## src/rtl/seven_seg_scan_driver.sv

```systemverilog
// seven_seg_scan_driver: time-multiplexed 4-digit 7-segment scan with anti-ghosting blank window
module seven_seg_scan_driver #(
    parameter int REFRESH_DIV  = 100000,
    parameter int BLANK_CYCLES = 1000
) (
    input  logic        clk,
    input  logic        rst_n,
    input  logic [15:0] value_i,
    input  logic [3:0]  dp_i,
    input  logic        load_i,
    input  logic        en_i,
    output logic        sel_A,
    output logic        sel_B,
    output logic [6:0]  seg_n,
    output logic        dp_n
);
    localparam int CW = $clog2(REFRESH_DIV);
    localparam logic [CW-1:0] BLANK_LAST = CW'(BLANK_CYCLES - 1);
    localparam logic [CW-1:0] SLOT_LAST  = CW'(REFRESH_DIV - 1);

    typedef enum logic [1:0] {IDLE, BLANK, SHOW} state_t;

    state_t          state_q, state_d;
    logic [CW-1:0]   cnt_q, cnt_d;
    logic [1:0]      idx_q, idx_d;
    logic [15:0]     shadow_val_q;
    logic [3:0]      shadow_dp_q;
    logic [3:0]      nib;
    logic [6:0]      hex;

    // Next-state: dark idle, blank window, lit remainder of slot; disable always wins
    always_comb begin
        state_d = state_q;
        cnt_d   = cnt_q;
        idx_d   = idx_q;
        case (state_q)
            IDLE: begin
                cnt_d = '0;
                idx_d = '0;
                if (en_i) state_d = BLANK;
            end
            BLANK: begin
                cnt_d = cnt_q + 1'b1;
                if (cnt_q == BLANK_LAST) state_d = SHOW;
            end
            SHOW: begin
                cnt_d   = (cnt_q == SLOT_LAST) ? '0 : cnt_q + 1'b1;
                idx_d   = (cnt_q == SLOT_LAST) ? idx_q + 1'b1 : idx_q;
                state_d = (cnt_q == SLOT_LAST) ? BLANK : SHOW;
            end
            default: begin
                state_d = IDLE;
                cnt_d   = '0;
                idx_d   = '0;
            end
        endcase
        if (!en_i) begin
            state_d = IDLE;
            cnt_d   = '0;
            idx_d   = '0;
        end
    end

    // Scan state registers
    always_ff @(posedge clk or negedge rst_n) begin
        if (!rst_n) begin
            state_q <= IDLE;
            cnt_q   <= '0;
            idx_q   <= '0;
        end else begin
            state_q <= state_d;
            cnt_q   <= cnt_d;
            idx_q   <= idx_d;
        end
    end

    // Shadow copy of the display value, loadable regardless of scan state
    always_ff @(posedge clk or negedge rst_n) begin
        if (!rst_n) begin
            shadow_val_q <= '0;
            shadow_dp_q  <= '0;
        end else if (load_i) begin
            shadow_val_q <= value_i;
            shadow_dp_q  <= dp_i;
        end
    end

    // Hex-to-segment decode of the selected nibble (gfedcba, active low)
    always_comb begin
        nib = shadow_val_q[{idx_q, 2'b00} +: 4];
        case (nib)
            4'h0: hex = 7'h40;
            4'h1: hex = 7'h79;
            4'h2: hex = 7'h24;
            4'h3: hex = 7'h30;
            4'h4: hex = 7'h19;
            4'h5: hex = 7'h12;
            4'h6: hex = 7'h02;
            4'h7: hex = 7'h78;
            4'h8: hex = 7'h00;
            4'h9: hex = 7'h10;
            4'hA: hex = 7'h08;
            4'hB: hex = 7'h03;
            4'hC: hex = 7'h46;
            4'hD: hex = 7'h21;
            4'hE: hex = 7'h06;
            default: hex = 7'h0E;
        endcase
    end

    assign {sel_A, sel_B} = idx_q;
    assign seg_n          = (state_q == SHOW) ? hex : 7'h7F;
    assign dp_n           = (state_q == SHOW) ? ~shadow_dp_q[idx_q] : 1'b1;
endmodule

```

## config.mk

```make
export PLATFORM = asap7
export DESIGN_NAME = seven_seg_scan_driver
export DESIGN_NICKNAME = d
export VERILOG_FILES = /design/src/rtl/seven_seg_scan_driver.sv
export SDC_FILE = /design/constraint.sdc
export NUM_CORES = 1
export LEC_CHECK = 0
export BUFFER_PORTS_ARGS = -buffer_cell BUFx2_ASAP7_75t_R
export CORE_UTILIZATION = 58
export CORNER = WC
export CTS_CLUSTER_SIZE = 12
export DETAILED_ROUTE_END_ITERATION = 6
export PLACE_DENSITY_LB_ADDON = 0.3
export RECOVER_POWER = 25
export SETUP_SLACK_MARGIN = 50.0
export SYNTH_ARGS = -nofsm -noshare
export SYNTH_HDL_FRONTEND = slang
export SYNTH_SLANG_ARGS = --single-unit
```

## constraint.sdc

```tcl
# times in ps, capacitances in fF
create_clock -name clk -period 720 [get_ports clk]
set_input_delay 0 -clock clk [delete_from_list [all_inputs] [get_ports clk]]
set_output_delay 0 -clock clk [all_outputs]
set_load 2 [all_outputs]
```

Word level (Yosys, flattened, before mapping)
Memories as Yosys holds them, arrays and structs flattened.
Index checks and enable logic that the tools add are counted.
{ "op_classes": {"n_addsub": 2, "magnitude_cmp": 1, "eq_ne": 7, "n_shift": 1, "n_mux": 14, "bitwise_logic": 1, "n_reduce_logical": 2} }
{ "ops": {"columns": ["cell", "count"], "rows": [
  ["$mux W17", 2],
  ["$pmux W17 S2", 1],
  ["$add A17 B1 Y17 const B", 1],
  ["$eq A17 B10 Y1 const B", 1],
  ["$eq A17 B17 Y1 const B", 1],
  ["$shiftx A16 B5 Y4", 1],
  ["$mux W2", 5],
  ["$mux W7", 1],
  ["$ne A3 B3 Y1 const B", 2],
  ["$pmux W2 S3", 1],
  ["$pmux W2 S2", 1],
  ["$lt A2 B3 Y1 const B", 1],
  ["$add A2 B1 Y2 const B", 1],
  ["$bmux W1 S2", 1],
  ["$eq A2 B1 Y1 const B", 1],
  ["$eq A2 B2 Y1 const B", 1],
  ["$logic_not A2 Y1", 1],
  ["$mux W1", 2],
  ["$ne A2 B2 Y1 const B", 1],
  ["$reduce_and A2 Y1", 1],
  ["$not A1 Y1", 1]
]} }
{ "totals": {"ff_bits": 41, "rom_bits": 112, "input_bits": 24, "output_inout_bits": 10, "wordCells": 34, "mem_count": 1} }
{ "memory_table": {"columns": ["memory", "depth", "word_bits", "rd", "rd_ports_with_merged_regs", "write_ports", "line", "rtl"], "rows": [
  ["(no name shown)", 16, 7, 1, 0, 0, "91", "case (nib)"]
]} }

Depth between registers and ports, before layout
Gate-level depths: netlist (run 1).
{ "depth": {"word_depth": 4, "mapped_depth": 7} }

Worst setup path after synthesis (run 1)
OpenSTA, ideal clock, no wires.
{ "synth_timing": {"path_kind": "reg-to-reg", "startpoint": "register cnt_q[0]", "endpoint": "register cnt_q[15]", "setup_ps": 33.3, "arrival_ps": 500.8, "required_ps": 686.7, "setup_slack_ps": 185.9, "path_stages_with_launch": 7, "n_path_buf": 1, "cell_sequence": "DFFASRHQNx1 -> OR5x1 -> BUFx3 -> OR5x1 -> OR5x1 -> XOR2x2 -> AND2x4"} }
{ "synth_between": {"elab_chain_len": 4, "elab_cells_between_ends": 5, "cone_classes": "add/sub: 1; eq/ne: 1; mux: 3"} }
{ "synth_rtl": {"columns": ["element", "line", "rtl"], "rows": [
  ["start, declared", "24", "logic [CW-1:0] cnt_q, cnt_d;"],
  ["start signal, assigned", "72", "cnt_q <= cnt_d;"],
  ["$add A17 B1 Y17 or $eq A17 B17 Y1 (tied branches)", "43, 47", null],
  ["$mux W17", "47", "cnt_d = (cnt_q == SLOT_LAST) ? '0 : cnt_q + 1'b1;"],
  ["$pmux W17 S2 *", "36", "case (state_q)"],
  ["$mux W17 *", "57", "if (!en_i) begin"],
  ["via cnt_d[15]", "24", null]
]} }
Mark *: on every way through the listed nets, which the timed path passes. The rest lies on a longest branch.
A chain may end at the register's enable or synchronous reset.

Worst setup path in the final report (run 1)
{ "layout_timing": {"startpoint": "register idx_q[1]", "endpoint": "output seg_n[0]"} }
{ "layout_between": {"elab_chain_len": 3} }
{ "layout_rtl": {"columns": ["element", "line", "rtl"], "rows": [
  ["start, declared", "25", "logic [1:0] idx_q, idx_d;"],
  ["start signal, assigned", "73", "idx_q <= idx_d;"],
  ["$shiftx A16 B5 Y4", "90", "nib = shadow_val_q[{idx_q, 2'b00} +: 4];"],
  ["$mem_v2 Z16 W7", null, null],
  ["$mux W7", "112", "assign seg_n = (state_q == SHOW) ? hex : 7'h7F;"],
  ["end, declared", "14", "output logic [6:0] seg_n,"]
]} }
Every way passes these cells.

==> impl_metrics.ini, run 1 <==
[status]
status = finished clean

[critical_path]
r2r_slack_ps = 154
cp-end-kind = output pin
crit_arrival_ps = 615
critPathRequiredTime_ps = 720
cp_max_fo = 11
start_kind = flop
path_class = flop to output pin

[timing]
max_freq_mhz = 1630
slew_violations = 0
rsz0062_at_grt = no
relSlewSlack_pct = 36.0
finClkSkew_ps = 9.38
tightest_slew_ps = 205
finalHoldViolations = 0
min_period_ps = 615
min_period_over_period_pct = 85.4
finalSetupViolations = 0
finalSetupTns_ps = 0

[power]
power.leakage_nw = 439
powerDensity_nw_per_um2 = 2540
finalPower_mw = 0.118
ir_worst_vdd_mv = 0.770

[yosys]
netlist_area_sq_um = 35.6
ys_seq_area_share_pct = 43.6
syn_inst = 238
ys_types = 28
syn-mean-instance-area_sq_um = 0.150
ys_ff_latch = 41
yosys_warnings = 1

[die]
fp.dieH_microns = 9.84
start_util_pct = 60.6
rows = 28
dieArea_sq_um = 96.8
fp.dieW_microns = 9.84
ios = 34
core_area_sq_um = 58.8

[final_layout]
fin_nets = 399
antenna_cells = 0
final_cell_mix = BUFx2 (104), DFFASRHQNx1 (41), TIEHIx1 (41), AO21x1 (22), AND2x2 (21)
drive_above_1_share_pct = 43.4
stdcell_count = 432
fillers = 246
final_common_cell = BUFx2
synthToLayoutAreaGrowth_pct = 29.8

[hold_path]
hold_class = input pin to async pin

[drt]
dr.pass1.iters = 5
first_iter_violations = 62
wirelength_microns = 750
m2_length_microns = 253
drc_errors = 0
avgViaCountPerCell = 6.57
antenna_left = 0
vias = 2838
wl_m4_microns = 82
wl_m3_microns = 396
wl_per_cell_microns = 1.74

[clocking]
cts_buffer_depth = 2
cts_root_buffer = BUFx2
cts_buffers = 5
h-tree-depth = 2
clock_latency_ps = 81
clk_pin_slew_worst_paths_ps = 58
cts_tree = built
cts_sinks = 41

[global_route]
grt_pass1_wl_mm = 1.24
overflow = 0
grt_usage_pct = 9.78
grt_start_max_net_pins = 33
grt_pass1_vias = 2693

[placement]
gp_congestion = 0.558
placed_cells = 361
port_buffers = 33
hpwlAfterDp_microns = 459

[flow_run]
cap_violations = 0
cell usage after synthesis:
master / count / share of area (%)
DFFASRHQNx1: 41 / 44
AO21x1: 22 / 5.4
AND2x2: 21 / 5.2
NOR2x1: 20 / 4.9
NAND2x1: 19 / 4.7
AND3x1: 13 / 3.2
INVx1: 13 / 1.6
AOI211x1: 8 / 3.9
OA211x2: 8 / 2.6
OR3x1: 8 / 2.0
AO211x2: 7 / 4.6
BUFx2: 7 / 1.4
OAI21x1: 7 / 2.3
AND4x1: 6 / 1.7
OR2x2: 6 / 1.5
AO221x1: 5 / 2.0
OA21x2: 5 / 1.4
XOR2x2: 5 / 2.3
AND5x1: 4 / 1.3
OR4x1: 3 / 0.86
OR5x1: 3 / 0.98
AND2x4: 1 / 0.41
AND3x2: 1 / 0.29
AO31x2: 1 / 0.65
BUFx3: 1 / 0.25
MAJx2: 1 / 0.37
OA222x2: 1 / 0.49
TIEHIx1: 1 / 0.12
metrics by stage:
stage	worst slack, ps	hold WS, ps	utilization (%)	cell area (sq um)
after CTS	113	1.47	78.5	46.2
after global placement	176	12.6	69.7	41.0
after detailed placement	168	13.6	69.7	41.0
final	105	8.56	78.7	46.2
after floorplan	186	-28.2	-	37.4
after global routing	85.8	8.37	78.7	46.2
per-layer routing:
layer	up-vias	track usage, %	share of wire [%]
M1	1087	-	-
M2	1525	21.5	34
M7	-	0	0
M4	22	2.41	11
M5	0	2.39	2.4
M3	204	21.1	53
M6	0	0	0
worst paths after layout:
kind / start / cells past startpoint / end
max: idx_q[1] / 6 / seg_n[0]
min: rst_n / 5 / cnt_q[3]
max reg2reg: cnt_q[0] / 5 / cnt_q[15]
min reg2reg: shadow_val_q[7] / 2 / shadow_val_q[7]
max in group asynchronous: rst_n / 5 / cnt_q[7]
min in group clk: value_i[15] / 5 / shadow_val_q[15]
worst max-delay path, cell delays in order (launching register included):
cell,delay [ps]
DFFASRHQNx1,162
INVx1,98
OA211x2,103
NOR2x1,46
AND3x1,57
AO211x2,37
BUFx2,31
cell type report:
cell class / instances / area, sq um / area share (%)
clock inverters: 1 / 0.0729 / 0.158
multi-input cells: 175 / 18.9 / 40.8
inverters: 13 / 0.569 / 1.23
repair buffers: 98 / 7.14 / 15.4
tie cells: 41 / 1.79 / 3.88
flip-flops and latches: 41 / 15.5 / 33.6
clock buffers: 7 / 0.612 / 1.32
well taps: 56 / 1.63 / 3.53
repair_timing:
item	4_1_cts	5_1_grt
hold buffers	62	1
gates resized for setup	0	0
setup endpoints to repair	0	0
endpoints found under the hold margin	34	1
setup buffers	0	0
kinds of logic after synthesis:
| kind of cell | Yosys count | share of synthesized area, % |
|---|---|---|
| buf+inv | 21 | 3.27 |
| fa+ha+maj | 1 | 0.368 |
| compound gates | 64 | 23.4 |
| flops | 41 | 43.6 |
| simple gates | 105 | 26.9 |
| other cells | 1 | 0.123 |
| xor+xnor | 5 | 2.25 |
power breakdown:
part	switching (mW)	internal (mW)
clock	0.0165	0.0107
combinational	0.0218	0.0214
sequential	0.00475	0.0420
total	0.0430	0.0742
state kept, by name, summed over array words and instances, names as in the netlist:
signal,count
state_q,2
cnt_q,17
idx_q,2
shadow_dp_q,4
shadow_val_q,16
No activity file was read; power rests on OpenSTA's default activity.
==> run 2: changes to the inputs <==
Settings changed: BUFFER_PORTS_ARGS -buffer_cell BUFx2_ASAP7_75t_R to -buffer_cell BUFx3_ASAP7_75t_R.
==> run 2 against run 1 <==
  * Hold slack gained 0.092 ps
  * Worst setup slack better by 2.0 ps
  * Non-clock buffer count unchanged
  * Routed wire length increased by 5.6%
  * Clock power up 3%
  * Clock skew is 0.25 ps higher
  * Utilization rose by 0.79 points
  * Die area is the same
  * Largest power group unchanged
  * Design area increased by 1.0%
  * Critical endpoint unchanged
  * Sequential share of layout area down 0.34 points
  * Sequential power is essentially flat
==> impl_metrics.ini, run 2 (synthesis gave the netlist of run 1 again) <==
[status]
status = finished clean

[timing]
setup_ws_ps = 107
finClkSkew_ps = 9.63
min_period_over_period_pct = 85.1
tightest_slew_ps = 273
relSlewSlack_pct = 14.7
finalSetupViolations = 0
slew_violations = 0
finalHoldViolations = 0
rsz0062_at_grt = no
max_freq_mhz = 1630
timing.hold.ws_ps = 8.65
min_period_ps = 613
finalSetupTns_ps = 0

[final_layout]
final_core_util_pct = 79.5
regArea_sq_um = 15.5
drive_above_1_share_pct = 43.4
top_register = cnt_q
final_cell_mix = BUFx2 (72), DFFASRHQNx1 (41), TIEHIx1 (41), BUFx3 (32), AO21x1 (22)
fillers = 248
final_common_cell = BUFx2
largest_reg_flops = 17
stdcell_area_sq_um = 46.7
multi_input_area_sq_um = 18.9
stdcell_count = 432
synthToLayoutAreaGrowth_pct = 31.1
fin_nets = 399
reg_top3 = cnt_q (17), shadow_val_q (16), shadow_dp_q (4)
antenna_cells = 0

[clocking]
cts_buffer_depth = 2
ctsHoldBuffers = 63
clk_pin_slew_worst_paths_ps = 60
cts_root_buffer = BUFx2
clock_latency_ps = 82
cts_buffers = 5
cts_sinks = 41
cts_setup_buffers = 0
h-tree-depth = 2
cts_tree = built

[global_route]
grt_pass1_wl_mm = 1.26
grt_usage_pct = 10.1
grt_pass1_vias = 2619
grt_start_max_net_pins = 42
overflow = 0

[drt]
first_iter_violations = 64
vias = 2937
antenna_left = 0
avgViaCountPerCell = 6.80
wirelength_microns = 792
dr.pass1.iters = 4
drc_errors = 0
wl_per_cell_microns = 1.83

[power]
finalPower_mw = 0.120
power.leakage_nw = 457
ir_worst_vdd_mv = 0.807
powerDensity_nw_per_um2 = 2570

[critical_path]
r2r_start = cnt_q[0]
cp-startpoint = idx_q[1]
start_kind = flop
cp_max_fo = 11
critPathRequiredTime_ps = 720
path_class = flop to output pin
cp-end-kind = output pin
ff2ff_path_depth = 5
crit_arrival_ps = 613

[hold_path]
hold_path_depth = 3
hp-start = load_i
hold_class = input pin to flop

[flow_run]
cap_violations = 0

[die]
fp.dieW_microns = 9.84
core_area_sq_um = 58.8
start_util_pct = 60.6
ios = 34
fp.dieH_microns = 9.84
dieArea_sq_um = 96.8
rows = 28

[placement]
placed_cells = 360
place_area_sq_um = 41.4
port_buffers = 33
hpwlAfterDp_microns = 441
gp_congestion = 0.592
post-place-ws_ps = 169
## run 2: cell count changes in the layout (fill, tap and decap cells not counted)
cell | previous run | this run
BUFx2 | 104 | 72
BUFx3 | 0 | 32
## run 2: worst max-delay path, stage by stage (launching register included)
cell and delay (ps):
DFFASRHQNx1 161, INVx1 97, OA211x2 104, NOR2x1 46, AND3x1 56, AO211x2 37, BUFx3 27
## run 2: final timing paths
kind / endpoint / slack [ps]
hold reg to reg: shadow_val_q[7] / 102
hold / removal: shadow_val_q[11] / 9
setup / recovery: seg_n[0] / 107
max in group asynchronous: cnt_q[14] / 592
min in group asynchronous: cnt_q[3] / 57
setup reg to reg: cnt_q[15] / 147
## run 2: report_power, final
group | internal, mW | switching [mW]
clock network | 0.0108 | 0.0172
logic | 0.0229 | 0.0217
registers | 0.0421 | 0.00497
total | 0.0757 | 0.0439
## run 2: cell type report
class	count	area share [%]
timing repair buffer	98	16.3
tap	56	3.50
clock buffer	7	1.31
sequential	41	33.3
multi-input combinational	175	40.4
inverter	13	1.22
tie	41	3.84
clock inverter	1	0.156
## run 2: routing by layer
| layer | vias up | wire length [microns] | track usage [%] |
|---|---|---|---|
| M7 | - | 0 | 0 |
| M2 | 1579 | 251 | 22.2 |
| M6 | 0 | 0 | 0 |
| M1 | 1087 | - | - |
| M4 | 25 | 101 | 2.79 |
| M5 | 0 | 19 | 2.30 |
| M3 | 246 | 419 | 21.7 |
==> run 3: changes to the inputs <==
Settings changed: ABC_AREA set to 1, CORE_UTILIZATION 58 to 59, RECOVER_POWER 25 to 100.
==> run 3 against run 2 <==
  * Clock power is 2% lower
  * Worst setup slack worse by 17 ps
  * Highest routed layer unchanged
  * Routed wire length is 8.2% lower
  * Combinational power is 47% higher
  * Largest power group is now combinational cells
  * Utilization is 1.3 points lower
  * Non-clock buffer count is 4 higher
  * Power is 17% higher
  * Flip-flop and latch count stayed put
==> impl_metrics.ini, run 3 <==
[final_layout]
final_common_cell = BUFx2
fin_nets = 439
reg_top3 = cnt_q (17), shadow_val_q (16), shadow_dp_q (4)
drive_above_1_share_pct = 32.5
antenna_cells = 0
largest_reg_flops = 17
synthToLayoutAreaGrowth_pct = 27.7
final_cell_mix = BUFx2 (82), NOR2x1 (66), DFFASRHQNx1 (41), TIEHIx1 (41), AO21x1 (32)
top_register = cnt_q

[yosys]
synthTopCellsByArea = DFFASRHQNx1 (41%), NOR2x1 (14%), AO21x1 (7.3%)
yosys_most_used_dff = DFFASRHQNx1
ys_types = 27
synth_common_cells = NOR2x1 (62), DFFASRHQNx1 (41), AO21x1 (32)
yosysMostFrequentCell = NOR2x1
ys_seq_area_share_pct = 40.6
ys_ff_latch = 41
synthArstFlopShare_pct = 100
netlist_area_sq_um = 38.3
syn-mean-instance-area_sq_um = 0.139
yosysTopAreaCellShare_pct = 40.6
syn_inst = 275
synth_top_area_cell = DFFASRHQNx1
yosys_warnings = 1

[drt]
drc_errors = 0
avgViaCountPerCell = 6.10
first_iter_violations = 38
antenna_left = 0
vias = 2883
wirelength_microns = 727
dr.pass1.iters = 4
wl_per_cell_microns = 1.54

[power]
power.leakage_nw = 469
powerDensity_nw_per_um2 = 2880
finalPower_mw = 0.141
ir_worst_vdd_mv = 0.999

[global_route]
grt_start_max_net_pins = 42
grt_pass1_wl_mm = 1.23
grt_pass1_vias = 2647
grt_usage_pct = 9.39
overflow = 0

[clocking]
cts_tree = built
cts_buffer_depth = 2
clk_pin_slew_worst_paths_ps = 58
cts_buffers = 5
cts_root_buffer = BUFx2
clock_latency_ps = 80
h-tree-depth = 2
cts_sinks = 41

[hold_path]
hold_path_depth = 5
hold_class = input pin to flop

[timing]
rsz0062_at_grt = no
slew_violations = 0
tightest_slew_ps = 306
finalSetupTns_ps = 0
min_period_ps = 630
max_freq_mhz = 1590
finClkSkew_ps = 8.08
finalHoldViolations = 0
relSlewSlack_pct = 4.48
min_period_over_period_pct = 87.5
finalSetupViolations = 0

[placement]
hpwlAfterDp_microns = 465
port_buffers = 33
gp_congestion = 0.529

[die]
start_util_pct = 61.2
fp.dieH_microns = 10.1
fp.dieW_microns = 10.1
ios = 34
dieArea_sq_um = 101
core_area_sq_um = 62.6
rows = 29

[critical_path]
cp-startpoint = idx_q[1]
r2r_start = cnt_q[0]
endpoint = seg_n[5]
path_class = flop to output pin
crit_arrival_ps = 630
cp-end-kind = output pin
ff2ff_path_depth = 8
critPathRequiredTime_ps = 720
cp_max_fo = 7
r2r_slack_ps = 121
start_kind = flop
r2r_end = idx_q[0]

[flow_run]
cap_violations = 0

[status]
status = finished clean
-- run 3: final cells by class --
type,count,area [sq um]
multi-input combinational,203,20.5
sequential,41,15.5
fill,314,13.6
timing repair buffer,102,7.80
tie,41,1.79
tap,58,1.69
inverter,21,0.933
clock buffer,6,0.569
clock inverter,1,0.0729
-- run 3: per-layer routing --
layer | GRT usage, % | vias up | wire length [microns]
M2 | 22.9 | 1567 | 282
M1 | - | 1128 | -
M3 | 18.2 | 166 | 356
M7 | 0 | - | 0
M4 | 2.60 | 22 | 68
M6 | 0 | 0 | 0
M5 | 2.28 | 0 | 19
-- run 3: what timing repair did --
| action | CTS | global route |
|---|---|---|
| hold buffers | 66 | 2 |
| setup buffers | 0 | 0 |
| hold endpoints to repair | 62 | 6 |
-- run 3: metrics by stage --
stage	utilization, %	worst slack, ps	instances	area (sq um)	hold slack [ps]
after CTS	78.8	131	471	49.3	0.534
after detailed placement	69.9	230	398	43.8	33.2
final	78.2	90.0	473	48.9	13.8
after global placement	69.9	240	398	43.8	32.7
after floorplan	-	283	315	40.1	-28.2
after global routing	78.2	59.3	473	48.9	8.84
-- run 3: logic make-up (layout without fill, tap and decap cells) --
kind of cell / count (synthesis) / after routing / share of synthesized area, %
buffers and inverters: 30 / 130 / 5.10
AND/OR/NAND/NOR: 130 / 130 / 33.6
XOR/XNOR: 7 / 7 / 2.93
flip-flops: 41 / 41 / 40.6
AO/OA/AOI/OAI: 66 / 66 / 17.7
other: 1 / 41 / 0.114
-- run 3: critical path: stages (launching register included) --
cell         delay, ps
DFFASRHQNx1        152
INVx1               94
OAI21x1             47
NOR2x1              25
NOR2x1              44
NAND2x1             56
NAND2x1             28
INVx1               24
NAND2x1             19
NAND3x1             19
BUFx2               38
-- run 3: how the worst min path moves through the flow --
stage	start	slack (ps)	to
2_1_floorplan	rst_n	-28	cnt_q[0]
3_3_place_gp	dp_i[2]	33	shadow_dp_q[2]
3_5_place_dp	value_i[8]	33	shadow_val_q[8]
4_1_cts	rst_n	0.5	shadow_val_q[2]
5_1_grt	value_i[14]	9	shadow_val_q[14]
6_report	value_i[14]	14	shadow_val_q[14]
-- run 3: power breakdown --
group          leakage [nW]  switching, mW  internal [mW]
logic                   373         0.0392         0.0262
registers              86.2        0.00499         0.0425
clock network          10.0         0.0167         0.0106
total                   469         0.0609         0.0793
